--- config.mk ---
export PLATFORM = ihp-sg13g2
export DESIGN_NAME = alu_interface
export DESIGN_NICKNAME = d
export VERILOG_FILES = /design/src/rtl/alu_pkg.sv /design/src/rtl/alu_op_check.sv /design/src/rtl/alu_interface.sv
export SDC_FILE = /design/constraint.sdc
export NUM_CORES = 1
export LEC_CHECK = 0
export BUFFER_PORTS_ARGS = -buffer_cell sg13g2_buf_4
export CORE_MARGIN = 24
export CORE_UTILIZATION = 40
export CTS_CLUSTER_SIZE = 5
export DETAILED_ROUTE_END_ITERATION = 10
export MAX_ROUTING_LAYER = Metal4
export PLACE_DENSITY = 0.64
export SLEW_MARGIN = 10
export SYNTH_ARGS = -nofsm -noshare
export SYNTH_HDL_FRONTEND = slang
export SYNTH_SLANG_ARGS = --single-unit
--- constraint.sdc ---
create_clock -name clock -period 1.79 [get_ports clock]
set_input_delay 0.358 -clock clock [delete_from_list [all_inputs] [get_ports clock]]
set_output_delay 0.358 -clock clock [all_outputs]
set_load 0.01 [all_outputs]
--- src/rtl/alu_pkg.sv ---
// Shared definitions for the ALU and its serial front end: default widths,
// the opcode map and the sequencer state encoding.
package alu_pkg;

  localparam int NB_DATA_DEF = 6;
  localparam int NB_OP_DEF   = 6;

  localparam logic [5:0] OP_ADD = 6'b100000;
  localparam logic [5:0] OP_SUB = 6'b100010;
  localparam logic [5:0] OP_AND = 6'b100100;
  localparam logic [5:0] OP_OR  = 6'b100101;
  localparam logic [5:0] OP_XOR = 6'b100110;
  localparam logic [5:0] OP_NOR = 6'b100111;
  localparam logic [5:0] OP_SRA = 6'b000011;
  localparam logic [5:0] OP_SRL = 6'b000010;

  typedef enum logic [2:0] {
    ST_WAIT_A,
    ST_WAIT_B,
    ST_WAIT_OP,
    ST_EXEC,
    ST_SEND
  } state_t;

endpackage

--- src/rtl/alu_op_check.sv ---
// Combinational opcode-valid decoder; flags whether an opcode is one the ALU
// implements. Also used by the ALU to route unknown opcodes to its default.
module alu_op_check
  import alu_pkg::*;
#(
  parameter int NB_OP = NB_OP_DEF
) (
  input  logic [NB_OP-1:0] i_op,
  output logic             o_valid
);

  always_comb begin
    o_valid = 1'b0;
    case (i_op)
      NB_OP'(OP_ADD), NB_OP'(OP_SUB), NB_OP'(OP_AND), NB_OP'(OP_OR),
      NB_OP'(OP_XOR), NB_OP'(OP_NOR), NB_OP'(OP_SRA), NB_OP'(OP_SRL):
        o_valid = 1'b1;
      default:
        o_valid = 1'b0;
    endcase
  end

endmodule

--- src/rtl/alu_interface.sv ---
// Collects A, B and opcode words from the receiver, presents them to the ALU,
// waits the ALU latency, then hands the latched result to the transmitter.
module alu_interface
  import alu_pkg::*;
#(
  parameter int NB_DATA = NB_DATA_DEF,
  parameter int NB_OP   = NB_OP_DEF,
  parameter int ALU_LAT = 1,
  parameter int TIMEOUT = 1024
) (
  input  logic               clock,
  input  logic               reset,
  input  logic [NB_DATA-1:0] i_rx_data,
  input  logic               i_rx_valid,
  output logic [NB_DATA-1:0] o_A,
  output logic [NB_DATA-1:0] o_B,
  output logic [NB_OP-1:0]   o_OP,
  input  logic [NB_DATA-1:0] i_alu_result,
  output logic [NB_DATA-1:0] o_tx_data,
  output logic               o_tx_start,
  input  logic               i_tx_busy,
  output logic               o_error,
  output logic               o_overrun
);

  localparam int LAT_W = (ALU_LAT > 1) ? $clog2(ALU_LAT) : 1;
  localparam int TO_W  = (TIMEOUT > 1) ? $clog2(TIMEOUT) : 1;
  localparam bit TO_EN = (TIMEOUT > 0);
  localparam logic [LAT_W-1:0] LAT_LAST = LAT_W'(ALU_LAT - 1);
  localparam logic [TO_W-1:0]  TO_LAST  = TO_W'((TIMEOUT > 0) ? TIMEOUT - 1 : 0);

  state_t             r_state;
  logic [NB_DATA-1:0] r_A;
  logic [NB_DATA-1:0] r_B;
  logic [NB_OP-1:0]   r_OP;
  logic [NB_DATA-1:0] r_txData;
  logic               r_error;
  logic               r_overrun;
  logic [LAT_W-1:0]   r_latCnt;
  logic [TO_W-1:0]    r_toCnt;

  logic w_opValid;
  logic w_waitWord;
  logic w_timeout;
  logic w_sendGo;

  alu_op_check #(
    .NB_OP(NB_OP)
  ) u_op_check (
    .i_op   (i_rx_data[NB_OP-1:0]),
    .o_valid(w_opValid)
  );

  // The timeout counter holds the number of idle cycles already spent waiting,
  // so the cycle in which it equals TIMEOUT-1 is the last allowed one.
  assign w_waitWord = (r_state == ST_WAIT_B) || (r_state == ST_WAIT_OP);
  assign w_timeout  = TO_EN && w_waitWord && (r_toCnt == TO_LAST);
  assign w_sendGo   = (r_state == ST_SEND) && !i_tx_busy;

  // Start fires in the same cycle the transmitter is seen idle; gated by reset
  // so an aborted transaction never reaches the transmitter.
  assign o_tx_start = w_sendGo && !reset;

  assign o_A       = r_A;
  assign o_B       = r_B;
  assign o_OP      = r_OP;
  assign o_tx_data = r_txData;
  assign o_error   = r_error;
  assign o_overrun = r_overrun;

  always_ff @(posedge clock) begin
    if (reset) begin
      r_state   <= ST_WAIT_A;
      r_A       <= '0;
      r_B       <= '0;
      r_OP      <= '0;
      r_txData  <= '0;
      r_error   <= 1'b0;
      r_overrun <= 1'b0;
      r_latCnt  <= '0;
      r_toCnt   <= '0;
    end else begin
      r_error   <= 1'b0;
      r_overrun <= 1'b0;
      // An expiring timeout takes priority over a word arriving in that cycle.
      if (w_timeout) begin
        r_error <= 1'b1;
        r_toCnt <= '0;
        r_state <= ST_WAIT_A;
      end else begin
        case (r_state)
          ST_WAIT_A: begin
            if (i_rx_valid) begin
              r_A     <= i_rx_data;
              r_toCnt <= '0;
              r_state <= ST_WAIT_B;
            end
          end
          ST_WAIT_B: begin
            if (i_rx_valid) begin
              r_B     <= i_rx_data;
              r_toCnt <= '0;
              r_state <= ST_WAIT_OP;
            end else if (TO_EN) begin
              r_toCnt <= r_toCnt + 1'b1;
            end
          end
          ST_WAIT_OP: begin
            if (i_rx_valid) begin
              r_toCnt <= '0;
              if (w_opValid) begin
                r_OP     <= i_rx_data[NB_OP-1:0];
                r_latCnt <= LAT_LAST;
                r_state  <= ST_EXEC;
              end else begin
                r_error <= 1'b1;
                r_state <= ST_WAIT_A;
              end
            end else if (TO_EN) begin
              r_toCnt <= r_toCnt + 1'b1;
            end
          end
          ST_EXEC: begin
            r_overrun <= i_rx_valid;
            if (r_latCnt == '0) begin
              r_txData <= i_alu_result;
              r_state  <= ST_SEND;
            end else begin
              r_latCnt <= r_latCnt - 1'b1;
            end
          end
          ST_SEND: begin
            r_overrun <= i_rx_valid;
            if (w_sendGo) begin
              r_state <= ST_WAIT_A;
            end
          end
          default: begin
            r_state <= ST_WAIT_A;
          end
        endcase
      end
    end
  end

endmodule

==> results of run 1 <==
## state kept, by name, summed over array words and instances, names as in the netlist
| name | count |
|---|---|
| r_state | 3 |
| o_A | 6 |
| o_B | 6 |
| o_OP | 6 |
| o_error | 1 |
| o_overrun | 1 |
| r_toCnt | 10 |
| o_tx_data | 6 |
## layout make-up
cell class | count | area [um2] | share of cell area
clock buffer | 9 | 131 | 0.0283
timing repair buffer | 51 | 677 | 0.147
multi-input combinational | 157 | 1570 | 0.341
sequential | 39 | 1910 | 0.414
tie | 39 | 283 | 0.0613
inverter | 7 | 39.9 | 0.00864
clock inverter | 1 | 5.44 | 0.00118
## worst register-to-register path: cells and delay by family (launching register included)
| kind | cells | stage delay, ns |
|---|---|---|
| buf+inv | 1 | 0.15 |
| flops | 1 | 0.22 |
| simple gates | 2 | 0.68 |
| mux | 1 | 0.21 |
## worst max path at each step
stage,to,cells past startpoint
floorplan,r_toCnt[8]$_SDFFE_PP0P_,5
global placement,o_OP[1]$_SDFFE_PP0P_,4
detailed placement,o_OP[5]$_SDFFE_PP0P_,4
CTS,o_OP[5]$_SDFFE_PP0P_,4
global route,r_state[0]$_SDFFE_PP0P_,4
finish,o_OP[5]$_SDFFE_PP0P_,4
## synth_stat cells (4+ instances only)
cell type,count
nor2_1,12
nor3_1,7
mux2_1,12
nand4_1,5
inv_1,6
nand2_1,32
buf_1,7
dfrbpq_1,39
nor4_1,7
a21o_1,5
nor2b_1,20
xnor2_1,5
nand3b_1,4
a21oi_1,22
o21ai_1,5
nand3_1,6
## layer usage
metal | vias up | share of wire | global-route usage
Metal1 | 903 | - | -
Metal5 | - | 0 | -
Metal3 | 14 | 0.48 | 0.0799
Metal4 | 0 | 0.0080 | 0
Metal2 | 702 | 0.51 | 0.115
## power breakdown
part | switching (mW) | total [mW] | internal (mW)
clock network | 0.192 | 0.378 | 0.186
logic | 0.0808 | 0.154 | 0.0736
registers | 0.0119 | 1.22 | 1.21
## kinds of logic after synthesis
family                    count (synthesis)  synth area share
other                                     1           0.00197
and+or+nand+nor                         106             0.256
muxes                                    13            0.0646
buffers and inverters                    20            0.0518
xor gates and xnor gates                  5            0.0197
AOI/OAI and AO/OA                        33            0.0867
DFF                                      39             0.519
## stage by stage
stage                     cells   util  area [um2]  power (mW)
final                       303  0.533        4620        1.75
after global routing        303  0.533        4620        1.83
after CTS                   303  0.533        4620        1.77
after detailed placement    293  0.517        4480        1.39
after global placement      293  0.517        4480        1.39
after floorplan             255      -        3960        1.33
==> results.py, run 1 <==
metrics = {
    "status": {
        "status": "completed",
    },
    "hold_path": {
        "holdPathEnd": "o_OP[4]$_SDFFE_PP0P_",
        "hold_class": "reg2reg",
        "hold_depth": 1,
        "worstHoldStart": "o_OP[4]$_SDFFE_PP0P_",
    },
    "floorplan": {
        "core_um2": 8670,
        "dieArea_um2": 20700,
        "nWellTaps": 0,
        "ios": 43,
        "rows": 24,
        "initial_utilization": 0.425,
        "die_w_um": 144,
        "die_y_um": 144,
    },
    "global_routing": {
        "first_global_vias": 1737,
        "grt_overflow": 0,
        "grt_pass1_wl_um": 10700,
        "grt_usage": 0.0663,
        "grt_max_degree": 9,
        "antenna_found_initial": 0,
    },
    "cts": {
        "post-cts-setup-buffers": 0,
        "clk_pin_slew_worst_paths_ns": 0.04,
        "clk_latency_ns": 0.23,
        "holdBufCountCts": 0,
        "cts_tree": "done",
        "htree_num_levels": 3,
        "cts_buffers": 9,
        "ctsRootBufferMaster": "buf_4",
        "cts_sinks": 39,
        "ctsLongestPathBuffers": 2,
        "ctsResizeCount": 0,
    },
    "timing": {
        "relSlewSlack": 0.841,
        "finalHoldViolCount": 0,
        "tightest_slew_ns": 0.400,
        "post-route-min-period_ns": 1.37,
        "fmax_mhz": 728,
        "rsz0062_at_grt": "no",
        "fin_ws_ns": 0.416,
        "setup_tns_ns": 0,
        "post-route-period-util": 0.768,
        "finClkSkew_ns": 0.00418,
        "setup_violations": 0,
        "drv_fanout": 0,
        "hold_slack_ns": 0.286,
        "drv_slew": 0,
    },
    "critical_path": {
        "worstSetupPathType": "reg2reg",
        "timing.rr.end": "o_OP[5]$_SDFFE_PP0P_",
        "crit_chain": "buf_1 > nor2b_1 > nand4_1 > mux2_1",
        "critPathLaunchType": "flop",
        "worst-path-max-fanout": 7,
        "cp_slowest_cell": "nand4_1",
        "path_delay_family": "simple AND/OR/NAND/NOR gates",
        "reg2reg_depth": 4,
        "r2r_start": "r_state[2]$_SDFFE_PP0P_",
        "crit_path_end_kind": "flop",
        "arrival_ns": 1.48,
        "timing.critical_path.buf_inv": 1,
        "max_stage_delay_ns": 0.43,
        "r2r_setup_slack_ns": 0.42,
        "crit_start": "r_state[2]$_SDFFE_PP0P_",
        "crit_required_ns": 1.90,
    },
    "routing": {
        "first_pass_iters": 4,
        "wl_metal2_um": 3460,
        "dr_wl_metal4_um": 54,
        "viasPerCell": 5.34,
        "first_iter_violations": 98,
        "wl_metal3_um": 3220,
        "num_vias": 1619,
        "drt-total-wl_um": 6740,
        "ant_nets": 0,
        "drc": 0,
        "wl_per_cell_um": 22.2,
    },
    "layout": {
        "antennaDiodeCount": 0,
        "fill_cells": 505,
        "layout_common_cells": "buf_4 (51), dfrbpq_1 (39), tiehi (39)",
        "layout-drive-gt1-share": 0.182,
        "nNetsFinal": 320,
        "area_delta_synth_final_pct": 25.5,
        "final_common_cell": "buf_4",
    },
    "placed_design": {
        "port_buffers": 42,
        "dp_hpwl_um": 5330,
        "place_congestion": 0.591,
        "dp_slack_ns": 0.323,
    },
    "yosys": {
        "synth_top_area_share": 0.519,
        "yosys_warnings": 1,
        "ys_types": 30,
        "synthesis.area_um2": 3680,
        "ys.flop_type": "dfrbpq_1",
        "yosys.area.top_type": "dfrbpq_1",
        "syn_area_per_cell_um2": 17.0,
        "synth_seq_cells": 39,
        "ys_seq_area_frac": 0.519,
        "syn_inst": 217,
        "synthTopCellsByArea": "dfrbpq_1 (52%), nand2_1 (6.3%), mux2_1 (5.9%)",
    },
    "pwr": {
        "leakage_nw": 274,
        "vdd_drop_max_uv": 3660,
        "power_density_nw_per_um2": 380,
    },
    "job": {
        "max-cap-violations": 0,
    },
}
Note: power is estimated with default switching activity, not from simulation.
==> run 2: changes to the inputs <==
clock period = 1.3 ns   (was 1.79 ns; I/O delays follow)
==> results.py, run 2 (synthesized netlist as in run 1, its figures left out) <==
metrics = {
    "status": {
        "status": "completed",
    },
    "critical_path": {
        "critPathLaunchType": "flop",
        "worstSetupPathType": "reg2reg",
        "worst-path-max-fanout": 6,
        "crit_path_end_kind": "flop",
        "crit_required_ns": 1.41,
        "arrival_ns": 1.29,
        "r2r_setup_slack_ns": 0.12,
    },
    "timing": {
        "finalHoldViolCount": 0,
        "fin_ws_ns": 0.116,
        "fmax_mhz": 845,
        "rsz0062_at_grt": "no",
        "tightest_slew_ns": 0.389,
        "post-route-period-util": 0.911,
        "setup_violations": 0,
        "finClkSkew_ns": 0.00445,
        "drv_fanout": 0,
        "setup_tns_ns": 0,
        "post-route-min-period_ns": 1.18,
        "drv_slew": 0,
        "relSlewSlack": 0.845,
    },
    "pwr": {
        "leakage_nw": 270,
        "vdd_drop_max_uv": 5900,
        "power_density_nw_per_um2": 517,
    },
    "cts": {
        "cts_tree": "done",
        "clk_latency_ns": 0.23,
        "post-cts-setup-buffers": 0,
        "htree_num_levels": 3,
        "cts_buffers": 9,
        "cts_sinks": 39,
        "ctsLongestPathBuffers": 2,
        "holdBufCountCts": 0,
        "ctsResizeCount": 0,
        "clk_pin_slew_worst_paths_ns": 0.04,
        "ctsRootBufferMaster": "buf_4",
    },
    "routing": {
        "drt-total-wl_um": 6920,
        "wl_metal3_um": 3220,
        "drc": 0,
        "ant_nets": 0,
        "first_iter_violations": 85,
        "num_vias": 1639,
        "dr_wl_metal4_um": 59,
        "first_pass_iters": 4,
        "viasPerCell": 5.25,
        "wl_metal2_um": 3640,
        "wl_per_cell_um": 22.2,
    },
    "floorplan": {
        "die_y_um": 144,
        "nWellTaps": 0,
        "ios": 43,
        "core_um2": 8670,
        "die_w_um": 144,
        "dieArea_um2": 20700,
        "initial_utilization": 0.425,
        "rows": 24,
    },
    "layout": {
        "layout_common_cells": "buf_4 (51), tiehi (39), dfrbpq_1 (38)",
        "fill_cells": 497,
        "largest_register_ffs": 10,
        "area_delta_synth_final_pct": 27.4,
        "fin_area_um2": 4690,
        "final_core_util": 0.541,
        "layout-drive-gt1-share": 0.183,
        "antennaDiodeCount": 0,
        "nNetsFinal": 329,
        "final_common_cell": "buf_4",
        "regMostFlops": "r_toCnt",
    },
    "global_routing": {
        "grt_overflow": 0,
        "grt_max_degree": 9,
        "first_global_vias": 1717,
        "antenna_found_initial": 0,
        "grt_pass1_wl_um": 10700,
        "grt_usage": 0.0678,
    },
    "hold_path": {
        "hold_class": "in2reg",
    },
    "placed_design": {
        "dp_hpwl_um": 5530,
        "place_congestion": 0.591,
        "port_buffers": 42,
        "dp_slack_ns": 0.0369,
        "postPlaceCellArea_um2": 4550,
    },
    "job": {
        "max-cap-violations": 0,
    },
}
[run 2: final timing paths]
check / from / to / cells after the start
worst min register to register: o_OP[4]$_SDFFE_PP0P_ / o_OP[4]$_SDFFE_PP0P_ / 1
worst max register to register: r_state[2]$_SDFFE_PP0P_ / o_OP[5]$_SDFFE_PP0P_ / 4
worst max-delay path: r_state[2]$_SDFFE_PP0P_ / o_OP[5]$_SDFFE_PP0P_ / 4
worst min-delay path: i_rx_valid / o_overrun$_SDFF_PP0_ / 3
[run 2: metrics by stage]
stage	instances	hold WS (ns)	power, mW
after global placement	302	0.277	1.92
final	312	0.191	2.42
after CTS	312	0.175	2.45
after floorplan	255	0.286	1.83
after global routing	312	0.169	2.53
after detailed placement	302	0.279	1.92
[run 2: report_power, final]
group | internal [mW] | switching [mW]
sequential | 1.66 | 0.0161
combinational | 0.105 | 0.116
clock | 0.256 | 0.265
total | 2.03 | 0.397
[run 2: critical path: stages, from the launching register on]
cell and delay [ns]:
dfrbpq_1 0.24, nand3b_1 0.12, or4_1 0.14, nand4_1 0.35, mux2_1 0.22
[run 2: metal layers]
| layer | track usage | vias up | share of wire |
|---|---|---|---|
| Metal4 | 0 | 0 | 0.0085 |
| Metal5 | - | - | 0 |
| Metal3 | 0.0787 | 7 | 0.46 |
| Metal2 | 0.121 | 711 | 0.53 |
| Metal1 | - | 921 | - |
[run 2: final cells by class]
cell class / instances / area, um2 / share of cell area
tie cells: 39 / 283 / 0.0603
multi-input cells: 157 / 1580 / 0.336
inverters: 7 / 39.9 / 0.00851
clock buffers: 9 / 131 / 0.0279
repair buffers: 60 / 742 / 0.158
clock inverters: 1 / 5.44 / 0.00116
flip-flops and latches: 39 / 1910 / 0.408
==> run 3: changes to the inputs <==
--- a/constraint.sdc
+++ b/constraint.sdc
@@ -3,2 +3,2 @@
 set_output_delay 0.26 -clock clock [all_outputs]
-set_load 0.01 [all_outputs]
+set_load 0.05 [all_outputs]
==> results.py, run 3 (synthesized netlist as in run 1, its figures left out) <==
metrics = {
    "pwr": {
        "leakage_nw": 263,
        "p_sw_mw": 0.427,
        "vdd_drop_max_uv": 3830,
        "p_comb_frac": 0.106,
        "pwr-share-seq": 0.685,
        "switching_share": 0.174,
        "power.total_mw": 2.45,
        "power_density_nw_per_um2": 523,
        "internal-power_mw": 2.03,
        "p_clk_frac": 0.209,
    },
    "global_routing": {
        "grt_max_degree": 9,
        "antenna_found_initial": 0,
        "first_global_vias": 1712,
        "grt_usage": 0.0675,
        "grt_pass1_wl_um": 10800,
        "grt_overflow": 0,
    },
    "cts": {
        "holdBufCountCts": 0,
        "clk_pin_slew_worst_paths_ns": 0.04,
        "cts_buffers": 9,
        "clk_latency_ns": 0.22,
        "post-cts-setup-buffers": 0,
        "cts_tree": "done",
        "ctsLongestPathBuffers": 2,
        "ctsRootBufferMaster": "buf_4",
        "htree_num_levels": 3,
        "cts_sinks": 39,
    },
    "timing": {
        "relSlewSlack": 0.839,
        "setup_tns_ns": 0,
        "setup_violations": 0,
        "post-route-min-period_ns": 1.21,
        "post-route-period-util": 0.930,
        "hold_slack_ns": 0.197,
        "finalHoldViolCount": 0,
        "finClkSkew_ns": 0.00337,
        "drv_fanout": 0,
        "fmax_mhz": 827,
        "rsz0062_at_grt": "no",
        "drv_slew": 0,
        "tightest_slew_ns": 0.405,
    },
    "placed_design": {
        "postPlaceCellArea_um2": 4540,
        "port_buffers": 42,
        "dp_hpwl_um": 5650,
        "place_congestion": 0.590,
        "place_inst": 301,
    },
    "routing": {
        "first_pass_iters": 4,
        "first_iter_violations": 73,
        "drc": 0,
        "drt-total-wl_um": 6990,
        "num_vias": 1621,
        "ant_nets": 0,
        "viasPerCell": 5.21,
        "wl_per_cell_um": 22.5,
    },
    "layout": {
        "nNetsFinal": 328,
        "layout_common_cells": "buf_4 (51), tiehi (39), dfrbpq_1 (38)",
        "largest_register_ffs": 10,
        "regMostFlops": "r_toCnt",
        "area_delta_synth_final_pct": 27.4,
        "final_common_cell": "buf_4",
        "antennaDiodeCount": 0,
        "layout-drive-gt1-share": 0.190,
        "fin_area_um2": 4690,
        "final_cells": 311,
    },
    "floorplan": {
        "rows": 24,
        "die_y_um": 144,
        "nWellTaps": 0,
        "initial_utilization": 0.425,
        "dieArea_um2": 20700,
        "core_um2": 8670,
        "ios": 43,
        "die_w_um": 144,
    },
    "job": {
        "max-cap-violations": 0,
    },
    "hold_path": {
        "hold_class": "in2reg",
        "worstHoldStart": "i_rx_valid",
    },
    "critical_path": {
        "critPathLaunchType": "flop",
        "worstSetupPathType": "reg2out",
        "r2r_start": "r_state[2]$_SDFFE_PP0P_",
        "crit_path_end_kind": "output port",
        "crit_start": "r_state[0]$_SDFFE_PP0P_",
        "worst-path-max-fanout": 6,
        "crit_required_ns": 1.04,
        "arrival_ns": 0.95,
    },
    "status": {
        "status": "completed",
    },
}
## run 3: changes by cell type in the layout (fill, tap and decap cells not counted)
cell / before / now
nor3_2: 0 / 1
nor3_1: 7 / 6
nor2_1: 11 / 12
buf_1: 17 / 14
buf_2: 1 / 3
nor2_2: 1 / 0
## run 3: stage by stage
step                 util  worst slack [ns]
floorplan               -            0.0589
global placement    0.524            0.0521
detailed placement  0.524           0.00797
CTS                 0.540            0.0174
global route        0.541           0.00891
finish              0.541            0.0913
## run 3: critical path, stage by stage (launching register included)
cell and delay (ns):
dfrbpq_2 0.21, buf_2 0.11, nor2_1 0.08, nand2_1 0.09, nor3_2 0.08, buf_4 0.15
## run 3: power groups by stage
stage / registers (mW) / logic [mW] / clock network (mW)
2_1_floorplan: 1.73 / 0.133 / 0
3_3_place_gp: 1.70 / 0.258 / 0
3_5_place_dp: 1.70 / 0.258 / 0
4_1_cts: 1.68 / 0.260 / 0.538
5_1_grt: 1.68 / 0.283 / 0.583
6_report: 1.68 / 0.260 / 0.514
## run 3: per-layer routing
layer / GRT usage / up-vias / wire length (um)
Metal1: - / 920 / -
Metal2: 0.118 / 695 / 3820
Metal3: 0.0799 / 6 / 3140
Metal4: 0.000685 / 0 / 38
Metal5: - / - / 0
## run 3: area by class of cell
type | count | area, um2
inverter | 7 | 39.9
multi-input combinational | 157 | 1580
clock buffer | 9 | 131
timing repair buffer | 59 | 738
clock inverter | 1 | 5.44
sequential | 39 | 1910
fill | 534 | 3980
tie | 39 | 283
## run 3: final timing paths
kind	to	cells past startpoint	slack [ns]
setup / recovery	o_tx_start	5	0.09
hold / removal	o_overrun$_SDFF_PP0_	3	0.20
setup reg to reg	o_OP[1]$_SDFFE_PP0P_	4	0.11
hold reg to reg	o_OP[3]$_SDFFE_PP0P_	1	0.29
## run 3: timing repair
action	4_1_cts	5_1_grt
cloned	0	0
setup endpoints to repair	1	1
resized for setup	1	2
